File: src/rtl/bus_pkg.sv
// Shared definitions for the bus endpoint: destination field layout,
// broadcast address and occupancy counter type.
package bus_pkg;

    localparam int unsigned DST_W         = 8;
    localparam logic [DST_W-1:0] BCAST_DEFAULT = 8'hFF;
    localparam int unsigned PKT_MAX       = 64;
    localparam int unsigned DEPTH_DEFAULT = 8;

    typedef logic [$clog2(DEPTH_DEFAULT):0] cnt_t;

    // Destination ID lives in the top DST_W bits of a pkt_w-bit packet;
    // the packet is passed zero-extended to PKT_MAX bits.
    function automatic logic [DST_W-1:0] dst_of(input logic [PKT_MAX-1:0] pkt,
                                                input int unsigned     pkt_w);
        logic [PKT_MAX-1:0] shifted;
        shifted = pkt >> (pkt_w - DST_W);
        return shifted[DST_W-1:0];
    endfunction

endpackage

File: src/rtl/bus_endpoint_fifo_if.sv
// Bus-side handshake between the arbiter (master) and one endpoint (slave).
interface bus_endpoint_fifo_if #(
    parameter int unsigned pckg_sz = 16
);
    logic               pndng;
    logic [pckg_sz-1:0] D_pop;
    logic               pop;
    logic               push;
    logic [pckg_sz-1:0] D_push;

    modport master (input pndng, D_pop, output pop, push, D_push);
    modport slave  (output pndng, D_pop, input pop, push, D_push);
endinterface

File: src/rtl/bus_endpoint_fifo_pckg_fifo.sv
// Circular-buffer packet queue with first-word fall-through output,
// separate occupancy counter, and drop/underflow event pulses.
module pckg_fifo #(
    parameter int unsigned pckg_sz = 16,
    parameter int unsigned depth   = 8
) (
    input  logic                   clk,
    input  logic                   reset,
    input  logic                   wr,
    input  logic [pckg_sz-1:0]     din,
    input  logic                   rd,
    output logic [pckg_sz-1:0]     dout,
    output logic                   full,
    output logic                   empty,
    output logic [$clog2(depth):0] count,
    output logic                   ovf_pulse,
    output logic                   unf_pulse
);
    localparam int unsigned PTR_W = $clog2(depth);

    logic [pckg_sz-1:0] mem [depth];
    logic [PTR_W-1:0]   wr_ptr;
    logic [PTR_W-1:0]   rd_ptr;
    logic               do_rd;
    logic               do_wr;

    // A pop frees a slot in the same cycle, so a full queue still takes a
    // push when it is also being read; a read on empty never frees one.
    always_comb begin
        full      = (count == (PTR_W+1)'(depth));
        empty     = (count == '0);
        do_rd     = rd && !empty;
        do_wr     = wr && (!full || do_rd);
        ovf_pulse = wr && !do_wr;
        unf_pulse = rd && empty;
        dout      = empty ? '0 : mem[rd_ptr];
    end

    // Pointers wrap naturally at depth (power of two); count tracks occupancy.
    always_ff @(posedge clk or posedge reset) begin
        if (reset) begin
            wr_ptr <= '0;
            rd_ptr <= '0;
            count  <= '0;
        end else begin
            if (do_wr) wr_ptr <= wr_ptr + 1'b1;
            if (do_rd) rd_ptr <= rd_ptr + 1'b1;
            if (do_wr && !do_rd)      count <= count + 1'b1;
            else if (do_rd && !do_wr) count <= count - 1'b1;
        end
    end

    // Storage array; contents are don't-care while not covered by count.
    always_ff @(posedge clk) begin
        if (do_wr) mem[wr_ptr] <= din;
    end

endmodule

File: src/rtl/bus_endpoint_fifo.sv
// Bus endpoint: TX queue drained by the arbiter, RX queue filled from the
// bus through a destination filter, plus sticky error flags.
module bus_endpoint_fifo
    import bus_pkg::*;
#(
    parameter int unsigned      pckg_sz   = 16,
    parameter int unsigned      depth     = 8,
    parameter logic [DST_W-1:0] id        = 8'd0,
    parameter logic [DST_W-1:0] broadcast = BCAST_DEFAULT
) (
    input  logic                    clk,
    input  logic                    reset,
    bus_endpoint_fifo_if.slave      bus,
    input  logic                    dev_push,
    input  logic [pckg_sz-1:0]      dev_din,
    output logic                    tx_full,
    output logic [$clog2(depth):0]  tx_count,
    input  logic                    dev_pop,
    output logic [pckg_sz-1:0]      dev_dout,
    output logic                    rx_empty,
    output logic [$clog2(depth):0]  rx_count,
    output logic                    tx_ovf,
    output logic                    rx_ovf,
    output logic                    pop_unf,
    output logic [7:0]              misroute_cnt,
    input  logic                    clr_err
);
    logic             tx_empty;
    logic             tx_ovf_p;
    logic             tx_unf_p;
    logic             rx_full;
    logic             rx_ovf_p;
    logic             rx_unf_unused;
    logic [DST_W-1:0] dst;
    logic             accept;
    logic             misroute;

    pckg_fifo #(.pckg_sz(pckg_sz), .depth(depth)) u_tx (
        .clk       (clk),
        .reset     (reset),
        .wr        (dev_push),
        .din       (dev_din),
        .rd        (bus.pop),
        .dout      (bus.D_pop),
        .full      (tx_full),
        .empty     (tx_empty),
        .count     (tx_count),
        .ovf_pulse (tx_ovf_p),
        .unf_pulse (tx_unf_p)
    );

    pckg_fifo #(.pckg_sz(pckg_sz), .depth(depth)) u_rx (
        .clk       (clk),
        .reset     (reset),
        .wr        (accept),
        .din       (bus.D_push),
        .rd        (dev_pop),
        .dout      (dev_dout),
        .full      (rx_full),
        .empty     (rx_empty),
        .count     (rx_count),
        .ovf_pulse (rx_ovf_p),
        .unf_pulse (rx_unf_unused)
    );

    // Destination filter: keep packets addressed to us or to broadcast.
    always_comb begin
        dst       = dst_of(PKT_MAX'(bus.D_push), pckg_sz);
        accept    = bus.push && ((dst == id) || (dst == broadcast));
        misroute  = bus.push && !accept;
        bus.pndng = !tx_empty;
    end

    // Sticky flags and saturating misroute counter; clear wins over set.
    always_ff @(posedge clk or posedge reset) begin
        if (reset) begin
            tx_ovf       <= 1'b0;
            rx_ovf       <= 1'b0;
            pop_unf      <= 1'b0;
            misroute_cnt <= '0;
        end else if (clr_err) begin
            tx_ovf       <= 1'b0;
            rx_ovf       <= 1'b0;
            pop_unf      <= 1'b0;
            misroute_cnt <= '0;
        end else begin
            tx_ovf  <= tx_ovf  | tx_ovf_p;
            rx_ovf  <= rx_ovf  | rx_ovf_p;
            pop_unf <= pop_unf | tx_unf_p;
            if (misroute && (misroute_cnt != '1)) misroute_cnt <= misroute_cnt + 8'd1;
        end
    end

endmodule

File: src/flat_wrapper.sv
// flat-port wrapper written by rule: the top's interface ports become plain ports
module bus_endpoint_fifo_flat import bus_pkg::*;
#(
    parameter int unsigned      pckg_sz   = 16,
    parameter int unsigned      depth     = 8,
    parameter logic [DST_W-1:0] id        = 8'd0,
    parameter logic [DST_W-1:0] broadcast = BCAST_DEFAULT
)
  (clk, reset, dev_push, dev_din, tx_full, tx_count, dev_pop, dev_dout, rx_empty, rx_count, tx_ovf, rx_ovf, pop_unf, misroute_cnt, clr_err, bus_pndng, bus_D_pop, bus_pop, bus_push, bus_D_push);
  bus_endpoint_fifo_if #(.pckg_sz(pckg_sz)) bus_i ();
  input  logic clk;
  input  logic reset;
  input  logic dev_push;
  input  logic [pckg_sz-1:0] dev_din;
  output logic tx_full;
  output logic [$clog2(depth):0] tx_count;
  input  logic dev_pop;
  output logic [pckg_sz-1:0] dev_dout;
  output logic rx_empty;
  output logic [$clog2(depth):0] rx_count;
  output logic tx_ovf;
  output logic rx_ovf;
  output logic pop_unf;
  output logic [7:0] misroute_cnt;
  input  logic clr_err;
  output wire logic [$bits(bus_i.pndng)-1:0] bus_pndng;
  output wire logic [$bits(bus_i.D_pop)-1:0] bus_D_pop;
  input wire logic [$bits(bus_i.pop)-1:0] bus_pop;
  input wire logic [$bits(bus_i.push)-1:0] bus_push;
  input wire logic [$bits(bus_i.D_push)-1:0] bus_D_push;
  assign bus_pndng = bus_i.pndng;
  assign bus_D_pop = bus_i.D_pop;
  assign bus_i.pop = bus_pop;
  assign bus_i.push = bus_push;
  assign bus_i.D_push = bus_D_push;
  bus_endpoint_fifo #(.pckg_sz(pckg_sz), .depth(depth), .id(id), .broadcast(broadcast)) u_core (.clk(clk), .reset(reset), .bus(bus_i), .dev_push(dev_push), .dev_din(dev_din), .tx_full(tx_full), .tx_count(tx_count), .dev_pop(dev_pop), .dev_dout(dev_dout), .rx_empty(rx_empty), .rx_count(rx_count), .tx_ovf(tx_ovf), .rx_ovf(rx_ovf), .pop_unf(pop_unf), .misroute_cnt(misroute_cnt), .clr_err(clr_err));
endmodule
File: config.mk
export PLATFORM = asap7
export DESIGN_NAME = bus_endpoint_fifo_flat
export DESIGN_NICKNAME = d
export VERILOG_FILES = /design/src/rtl/bus_pkg.sv /design/src/rtl/bus_endpoint_fifo_if.sv /design/src/rtl/bus_endpoint_fifo_pckg_fifo.sv /design/src/rtl/bus_endpoint_fifo.sv /design/src/flat_wrapper.sv
export SDC_FILE = /design/constraint.sdc
export NUM_CORES = 1
export LEC_CHECK = 0
export ABC_CLOCK_PERIOD_IN_PS = 860
export BUFFER_PORTS_ARGS = -buffer_cell BUFx4_ASAP7_75t_R
export CAP_MARGIN = 20
export CORE_ASPECT_RATIO = 1.25
export CORE_MARGIN = 0.75
export CORE_UTILIZATION = 23
export CORNER = TC
export CTS_CLUSTER_DIAMETER = 50
export DETAILED_ROUTE_END_ITERATION = 7
export GPL_ROUTABILITY_DRIVEN = 0
export PLACE_DENSITY = 0.39
export SLEW_MARGIN = 20
export SYNTH_ARGS = -nofsm -noshare
export SYNTH_HDL_FRONTEND = slang
export SYNTH_HIERARCHICAL = 1
export SYNTH_MINIMUM_KEEP_SIZE = 0
export SYNTH_SLANG_ARGS = --single-unit
File: constraint.sdc
# times in ps, capacitances in fF
create_clock -name clk -period 860 [get_ports clk]
set_input_delay 129 -clock clk [delete_from_list [all_inputs] [get_ports clk]]
set_output_delay 129 -clock clk [all_outputs]
set_load 10 [all_outputs]
==> impl_results.md, run 1 <==
- Die X: about 28 µm
- Area post-placement: around 220 µm²
- Total gr overflow: 0
- TritonCTS sink count: approximately 290
- Power Density: between 8000 and 9000 nW/µm²
- CTS Hold Bufs: 0
- WL final: around 5.7 mm
- Post-Route Setup TNS: 0 ps
- Worst Setup Start Kind: flip-flop
- Worst r2r dst: u_core/u_tx/count[1]
- Worst-path clk slew: 17 ps
- Lkg Pwr: between 200 and 250 nW
- Die area: roughly 1000 µm²
- Most used routing layer: M2
- Die height: about 35 µm
- Max Buffers Root-to-Sink: 3
- Root buf cell: BUFx8
- GRT Overall Usage: ~6.7%
- Maximum VDD drop: 3.34 mV
- WL per Instance: about 2.7 µm
- Setup Skew: roughly 9.2 ps
- M4 Track Usage GR: under 10%
- Remaining DRCs: 0
- # fillers: about 4100
- CTS Buf Count: 19
- Final period util: 73.4%
- Endpoints failing setup: 0
- Clk Latency, worst-skew pair: 93 ps
- Post-Syn Area: around 210 µm²
- Synthesis Warnings: 35
- Fin. Hold Viols: 0
- Fraction of layout cells with a size suffix above 1: 20.4%
- Critical path endpoint category: primary output
- Crit path cell chain: BUFx6f, INVx2, AO21x1, AOI22x1, OA211x2, BUFx4
- Slowest stage delay, CP: around 120 ps
- Cells on Worst Hold Path: 2
- Mean post-synth cell area: 0.120 µm²
- Crit Path Max Fanout: between 80 and 90
- Post-CTS Setup Inserts: 0
- First drt pass iteration count: 4
- M3 GRT Util: roughly 14%
- CORE AREA: roughly 900 µm²
- Vias per Instance: around 7
- Fmax: approximately 1600 MHz
- Drt initial violations: a little over 300
- Number of H-tree levels: 1
- Fin. max-slew vios: 0
- First-pass GRT wire length: 8.20 mm
- M2 wire length: between 2 and 2.5 mm
- Post_cts resized: 0
- Vias in the first global route: about 14000
- Register-to-Register Path Depth: 10
- Post-route minimum period: around 630 ps
- Routing usage on M2: 15.6%
- Min-delay src: clr_err
- Diodes inserted: 0
- Status: finished, final reports clean
- Mapped Cells: approximately 1700
- M4 WL: about 310 µm
- Multi-input logic area: approximately 100 µm²
- FP Rows: about 120
- Final ANT Viol Nets: 0
- Reg area: 86.4 µm²
- WP data arrival: 502 ps
- Largest net degree at the start of global routing: 84
- Worst slew pin tran: roughly 230 ps
- TritonCTS clock tree: done
- Starting Density: a little under a quarter
- Design area: 229 µm²
- Worst Hold Class: primary input to flip-flop
- Nets@finish: between 1500 and 2000
- Critical-path top delay cell: INVx2
- Via count: ~15000
- Slew HR: 27.0%
- Post-DP HPWL: approximately 3.4 mm
- Number of placed I/O pins: 93
- WHS Endpoint: u_core/misroute_cnt[3]
- Layout area overhead: 9.78%
- Worst R2R Setup Slack: 400 ps
- I/O Buffers: a little over 90
- RSZ-0062 raised after global routing: false
- CP required: between 700 and 800 ps
- M3 wire length: roughly 2.9 mm
- RR Startpoint: u_core/u_tx/count[1]
- Max Cap Violations: 0
- Crit Path Class: flip-flop to primary output
layout make-up:
type                       instances  share of cell area [%]
clock inverter                     8                   0.440
tap                              311                    3.97
timing repair buffer             108                    5.15
multi-input combinational       1030                    42.9
tie                               31                   0.593
inverter                         305                    5.93
sequential                       287                    37.8
clock buffer                      26                    3.23
metal layers:
layer  up-vias  part of all wire (%)
M4          70                   5.5
M5           2                   1.4
M2        8411                    42
M3         581                    51
M7           -                     0
M1        5845                     -
M6           0                     0
flip-flops by register name, indices dropped and copies added, names as in the netlist:
register and flops:
u_core/rx_ovf 1, u_core/u_rx/rd_ptr 3, u_core/u_tx/wr_ptr 3, u_core/pop_unf 1, u_core/tx_ovf 1, u_core/u_tx/mem 128, u_core/u_rx/mem 128, u_core/misroute_cnt 8
u_core/u_tx/rd_ptr 3, u_core/u_tx/count 4, u_core/u_rx/count 4, u_core/u_rx/wr_ptr 3
where the power goes:
part	internal [mW]	switching [mW]	leakage, nW	total, mW
clock	0.187	0.159	12.5	0.346
sequential	0.570	0.0575	62.5	0.627
combinational	0.451	0.604	126	1.06
worst max path at each step:
stage / start / endpoint / slack [ps] / depth (start not counted)
after floorplan: bus_D_push[11] / u_core/u_rx/count[1] / 364 / 11
after global placement: bus_D_push[11] / u_core/u_rx/mem[0][10] / 292 / 7
after detailed placement: bus_D_push[11] / u_core/u_rx/mem[0][11] / 288 / 7
after CTS: u_core/u_tx/rd_ptr[0] / bus_D_pop[8] / 226 / 6
after global routing: u_core/u_tx/rd_ptr[0] / bus_D_pop[8] / 208 / 6
final: u_core/u_tx/rd_ptr[0] / bus_D_pop[8] / 229 / 6
placed cells by master, fill, tap and decap left out, drive strengths merged, types with 6 or more instances in the layout:
master and n:
OA21 9, AND4 20, AND3 276, XNOR2 9
AOI22 32, NOR2 11, AO21 363, OAI21 36
BUF 134, INV 312, NAND2 60, DFFHQN 256
OR5 6, TIEHI 31, OR3 13, AND2 107
OA211 69, DFFASRHQN 31
critical path, delay by kind of cell, from the launching register on:
kind            cells  cell delay (ps)
flops               1               61
buf+inv             3              212
compound gates      3              105
metrics by stage:
stage / utilization (%) / instances / hold WS, ps / worst slack, ps / power (mW)
after global routing: 25.4 / 2106 / 47.4 / 208 / 2.10
after floorplan: - / 1770 / 63.6 / 364 / 1.50
after CTS: 25.3 / 2102 / 45.4 / 226 / 2.04
after global placement: 24.3 / 2068 / 64.9 / 292 / 1.70
final: 25.4 / 2106 / 53.6 / 229 / 2.03
after detailed placement: 24.3 / 2068 / 64.8 / 288 / 1.70
Note: power is estimated with default switching activity, not from simulation.
==> run 2: changes to the inputs <==
--- a/config.mk
+++ b/config.mk
@@ -5,7 +5,8 @@
 export SDC_FILE = /design/constraint.sdc
 export NUM_CORES = 1
 export LEC_CHECK = 0
-export ABC_CLOCK_PERIOD_IN_PS = 860
+export ABC_AREA = 1
+export ABC_CLOCK_PERIOD_IN_PS = 660
 export BUFFER_PORTS_ARGS = -buffer_cell BUFx4_ASAP7_75t_R
 export CAP_MARGIN = 20
 export CORE_ASPECT_RATIO = 1.25
==> constraint.sdc (replaced) <==
# times in ps, capacitances in fF
create_clock -name clk -period 660 [get_ports clk]
set_input_delay 99 -clock clk [delete_from_list [all_inputs] [get_ports clk]]
set_output_delay 99 -clock clk [all_outputs]
set_load 10 [all_outputs]
==> run 2 against run 1 <==
Total power is 26% higher. Synthesized area down 0.62%. Sequential power increased by 41%. Via count decreased by 16%. Global-route usage fell by 0.93 points. Clock skew shrank 0.21 ps. Routed wire length decreased by 17%. First-iteration DRC count is 47% lower. Design area decreased by 2.9%. Combinational power up 20%. Synthesized cell count fell by 13%. Critical path depth up 1. Largest cell class unchanged.
==> impl_results.md, run 2 <==
- Fraction of layout cells with a size suffix above 1: between 10% and 20%
- Slew HR: between 20 and 30%
- Post_cts resized: 0
- Fin. max-slew vios: 0
- Die area: ~990 µm²
- GRT Overall Usage: 5.72%
- CTS Buf Count: 19
- CTS Hold Bufs: 0
- Nets@finish: 1580
- Vias per Instance: approximately 6.7
- Post-CTS Setup Inserts: 0
- First drt pass iteration count: 4
- Endpoints failing setup: 0
- Critical path endpoint category: primary output
- Setup Skew: ~9.0 ps
- WL per Instance: approximately 2.5 µm
- Die X: ~28 µm
- Lkg Pwr: between 150 and 200 nW
- Area post-placement: between 200 and 250 µm²
- Post-DP HPWL: approximately 3.1 mm
- Worst-path clk slew: 16 ps
- Starting Density: between 20% and 30%
- Fin. Hold Viols: 0
- Final ANT Viol Nets: 0
- Vias in the first global route: around 12000
- Crit Path Max Fanout: 41
- Clk Latency, worst-skew pair: a little over 90 ps
- CP required: around 560 ps
- Largest net degree at the start of global routing: 67
- Post-Route Setup TNS: 0 ps
- Multi-input logic area: 103 µm²
- Root buf cell: BUFx8
- Design area: ~220 µm²
- Die height: roughly 35 µm
- Regs by FF count: u_core/u_rx/mem (128), u_core/u_tx/mem (128), u_core/misroute_cnt (8)
- Diodes inserted: 0
- Via count: approximately 13000
- First-pass GRT wire length: ~7 mm
- Number of placed I/O pins: between 90 and 100
- FP Rows: approximately 120
- Worst slew pin tran: 230 ps
- Mean post-synth cell area: around 0.14 µm²
- Layout area overhead: 7.31%
- RSZ-0062 raised after global routing: false
- Final period util: about four fifths
- Worst Hold Class: primary input to flip-flop
- TritonCTS sink count: between 200 and 300
- Most common cell after layout, fill and taps aside: AO21x1
- Total gr overflow: 0
- Fmax: around 1900 MHz
- Maximum VDD drop: approximately 4.3 mV
- I/O Buffers: roughly 90
- Most frequent cells in the layout: AO21x1 (325), NAND2x1 (291), OAI21x1 (266)
- WP data arrival: 439 ps
- Post-route minimum period: roughly 540 ps
- Max Cap Violations: 0
- Reg area: 86.4 µm²
- WL final: ~4.7 mm
- Number of H-tree levels: 1
- Max Buffers Root-to-Sink: 3
- Total power: ~2.6 mW
- Mapped Cells: approximately 1500
- TritonCTS clock tree: done
- Crit Path Class: flip-flop to primary output
- Worst Setup Start Kind: flip-flop
- Post-Syn Area: 207 µm²
- Power Density: about 12000 nW/µm²
- Status: finished, final reports clean
- # fillers: between 4000 and 5000
- CORE AREA: between 800 and 900 µm²
- Remaining DRCs: 0
- Drt initial violations: between 150 and 200
- Synthesis Warnings: 35
run 2: cell types whose count changed in the layout (fill, tap and decap cells not counted), moves of 13 or more:
| cell | previous run | this run |
|---|---|---|
| AND3x1 | 276 | 18 |
| INVx1 | 297 | 39 |
| NAND2x1 | 50 | 291 |
| OAI21x1 | 36 | 266 |
| AND2x2 | 107 | 10 |
| OA211x2 | 69 | 0 |
| AOI21x1 | 4 | 41 |
| AO21x1 | 360 | 325 |
| AOI22x1 | 32 | 0 |
| XOR2x2 | 0 | 22 |
| AND4x1 | 14 | 0 |
| BUFx3 | 9 | 23 |
| NOR2x1 | 11 | 24 |
run 2: power breakdown:
| group | total [mW] | internal, mW | switching, mW |
|---|---|---|---|
| sequential | 0.883 | 0.767 | 0.116 |
| clock | 0.410 | 0.213 | 0.198 |
| combinational | 1.27 | 0.511 | 0.754 |
| total | 2.56 | 1.49 | 1.07 |
run 2: through the flow:
| stage | hold WS [ps] | cells | worst slack, ps | utilization (%) |
|---|---|---|---|---|
| detailed placement | 51.0 | 1824 | 173 | 24.1 |
| global route | 28.0 | 1860 | 95.3 | 25.0 |
| CTS | 25.0 | 1858 | 100 | 24.9 |
| finish | 33.8 | 1860 | 122 | 25.0 |
| global placement | 50.6 | 1824 | 175 | 24.1 |
| floorplan | 49.3 | 1538 | 260 | - |
run 2: area by class of cell:
cell class | count | share of cell area (%)
Clock buffer | 28 | 3.00
Clock inverter | 6 | 0.368
Inverter | 47 | 1.04
Multi-Input combinational cell | 1032 | 46.5
Sequential cell | 287 | 38.9
Tap cell | 308 | 4.04
Tie cell | 31 | 0.611
Timing Repair Buffer | 121 | 5.53
run 2: final timing paths:
check                                      start                endpoint  slack (ps)  cells past startpoint
max                        u_core/u_tx/rd_ptr[0]            bus_D_pop[3]         122                      7
min                                      clr_err  u_core/misroute_cnt[7]          34                      2
max reg2reg                 u_core/u_tx/count[2]   u_core/u_tx/mem[7][7]         234                      9
min reg2reg                u_core/u_tx/mem[5][9]   u_core/u_tx/mem[5][9]          51                      1
max in group asynchronous                  reset  u_core/misroute_cnt[7]         593                      2
min in group asynchronous                  reset   u_core/u_tx/wr_ptr[0]          39                      2
run 2: per-layer routing:
layer | track usage (%) | vias up | wire length (µm)
M1 | - | 5046 | -
M2 | 12.3 | 7062 | 1890
M3 | 12.5 | 343 | 2430
M4 | 1.28 | 77 | 229
M5 | 1.50 | 0 | 173
M6 | 0 | 0 | 0
M7 | 0 | - | 0
run 2: worst max-delay path, stage by stage (launching register included):
cell and delay [ps]:
DFFASRHQNx1 65, INVx2 76, BUFx3 69, AO21x1 26
AO21x1 16, AO21x1 23, AOI21x1 12, BUFx4 43
==> run 3: changes to the inputs <==
--- a/config.mk
+++ b/config.mk
@@ -6,7 +6,7 @@
 export NUM_CORES = 1
 export LEC_CHECK = 0
 export ABC_AREA = 1
-export ABC_CLOCK_PERIOD_IN_PS = 660
+export ABC_CLOCK_PERIOD_IN_PS = 565
 export BUFFER_PORTS_ARGS = -buffer_cell BUFx4_ASAP7_75t_R
 export CAP_MARGIN = 20
 export CORE_ASPECT_RATIO = 1.25
==> constraint.sdc (replaced) <==
# times in ps, capacitances in fF
create_clock -name clk -period 565 [get_ports clk]
set_input_delay 84.75 -clock clk [delete_from_list [all_inputs] [get_ports clk]]
set_output_delay 84.75 -clock clk [all_outputs]
set_load 10 [all_outputs]
==> run 3 against run 2 <==
Clock power rose by 25%. Critical path depth down 1. Sequential share of layout area shrank 0.25 points. Core utilization rose by 0.16 points. Non-clock buffer count rose by 3. Register-to-register slack worse by 46 ps. Critical path type unchanged. Highest routed layer unchanged.
==> impl_results.md, run 3 (synthesized netlist as in run 2, its figures left out) <==
- Status: finished, final reports clean
- Fin. Hold Viols: 0
- Final period util: 87.2%
- Slew HR: roughly a third
- Vias per Instance: approximately 6.8
- Worst-path clk slew: approximately 17 ps
- WL per Instance: between 2 and 3 µm
- WP data arrival: roughly 410 ps
- Crit Path Max Fanout: 66
- Drt initial violations: roughly 130
- M4 WL: 230 µm
- Number of placed I/O pins: 93
- Regs by FF count: u_core/u_rx/mem (128), u_core/u_tx/mem (128), u_core/misroute_cnt (8)
- M2 wire length: just under 2 mm
- Min-delay src: clr_err
- Via count: between 10000 and 15000
- # fillers: between 3000 and 4000
- TritonCTS sink count: approximately 290
- Vias in the first global route: roughly 12000
- CTS Hold Bufs: 0
- Lkg Pwr: ~190 nW
- TritonCTS clock tree: done
- Worst slew pin tran: 213 ps
- Power Density: between 10000 and 15000 nW/µm²
- Post-CTS Setup Inserts: 0
- Nets@finish: between 1500 and 2000
- First drt pass iteration count: 4
- Post-Route Setup TNS: 0 ps
- Endpoints failing setup: 0
- Maximum VDD drop: 4.02 mV
- Clk Latency, worst-skew pair: about 90 ps
- Largest net degree at the start of global routing: 67
- CORE AREA: 889 µm²
- CP most frequent cell: AO21x1
- Max Buffers Root-to-Sink: 3
- RR Startpoint: u_core/u_tx/count[2]
- Post_cts resized: 0
- Hold_ws: roughly 18 ps
- Fin. max-slew vios: 0
- Total gr overflow: 0
- RSZ-0062 raised after global routing: false
- Worst Hold Class: primary input to flip-flop
- I/O Buffers: a little over 90
- Diodes inserted: 0
- Crit path cell chain: BUFx3, AO21x1, AO21x1, AO21x1, AOI21x1, BUFx4
- M3 wire length: between 2 and 3 mm
- Setup Skew: around 8 ps
- Fraction of layout cells with a size suffix above 1: 14.0%
- Die X: 28.3 µm
- Fmax: roughly 2000 MHz
- Post-route minimum period: 492 ps
- Post-layout util: ~25%
- Worst Setup Start Kind: flip-flop
- Critical path endpoint category: primary output
- CP required: 480 ps
- Max Cap Violations: 0
- Most common cell after layout, fill and taps aside: AO21x1
- Crit Path Class: flip-flop to primary output
- GRT Overall Usage: roughly 6%
- CTS Buf Count: 19
- Slowest stage delay, CP: 75 ps
- Post-DP HPWL: roughly 3 mm
- Die height: about 35 µm
- Most frequent cells in the layout: AO21x1 (325), NAND2x1 (291), OAI21x1 (266)
- First-pass GRT wire length: around 7.2 mm
- Root buf cell: BUFx8
- CP top delay family: buffers and inverters
- Final ANT Viol Nets: 0
- WL final: 4.83 mm
- Remaining DRCs: 0
- Critical-path top delay cell: BUFx3
- Layout area overhead: 8.00%
- Starting Density: 23.3%
- Die area: roughly 990 µm²
- CP Buf/Inv Count: 2
- FP Rows: approximately 120
- Number of H-tree levels: 1
- Worst Setup SP: u_core/u_tx/rd_ptr[0]
run 3: cell type report:
cell class | instances | area, µm² | area share (%)
Tap cell | 308 | 8.98 | 4.02
Multi-Input combinational cell | 1032 | 103 | 46.2
Tie cell | 31 | 1.36 | 0.607
Sequential cell | 287 | 86.4 | 38.7
Inverter | 47 | 2.30 | 1.03
Clock buffer | 25 | 7.04 | 3.15
Timing Repair Buffer | 124 | 12.9 | 5.77
Clock inverter | 8 | 1.25 | 0.561
run 3: worst register-to-register path, stage by stage, from the launching register on:
cell         delay (ps)
DFFASRHQNx1          88
INVx5                20
NOR2x2               13
NAND2x1              10
OAI21x1              32
NOR2x2               30
NAND2x2              22
NOR2x2               64
NAND2x1              71
OAI21x1              17
run 3: through the flow:
stage	cells	total power [mW]	cell area (µm²)	worst slack, ps
3_3_place_gp	1829	2.56	215	117
6_report	1862	3.03	223	72.5
4_1_cts	1862	3.07	223	65.9
5_1_grt	1862	3.15	223	52.0
2_1_floorplan	1538	2.28	208	165
3_5_place_dp	1829	2.56	215	113
run 3: path summary, 6_finish.rpt:
check | to | cells past startpoint | slack, ps
setup reg to reg | u_core/u_tx/mem[3][5] | 9 | 187
max in group asynchronous | u_core/tx_ovf | 2 | 511
setup / recovery | bus_D_pop[8] | 6 | 73
min in group asynchronous | u_core/u_rx/count[1] | 2 | 25
hold / removal | u_core/misroute_cnt[7] | 2 | 18
hold reg to reg | u_core/u_tx/mem[6][12] | 1 | 50
run 3: power breakdown:
part	internal, mW	total [mW]	leakage [nW]	switching, mW
Combinational	0.597	1.49	117	0.893
Clock	0.272	0.511	12.0	0.239
Sequential	0.895	1.03	61.8	0.130
Total	1.76	3.03	191	1.26
run 3: layer usage:
layer | track usage, % | part of all wire, %
M7 | 0 | 0
M6 | 0 | 0
M5 | 1.38 | 3.1
M4 | 1.24 | 4.8
M3 | 12.9 | 52
M2 | 12.8 | 40
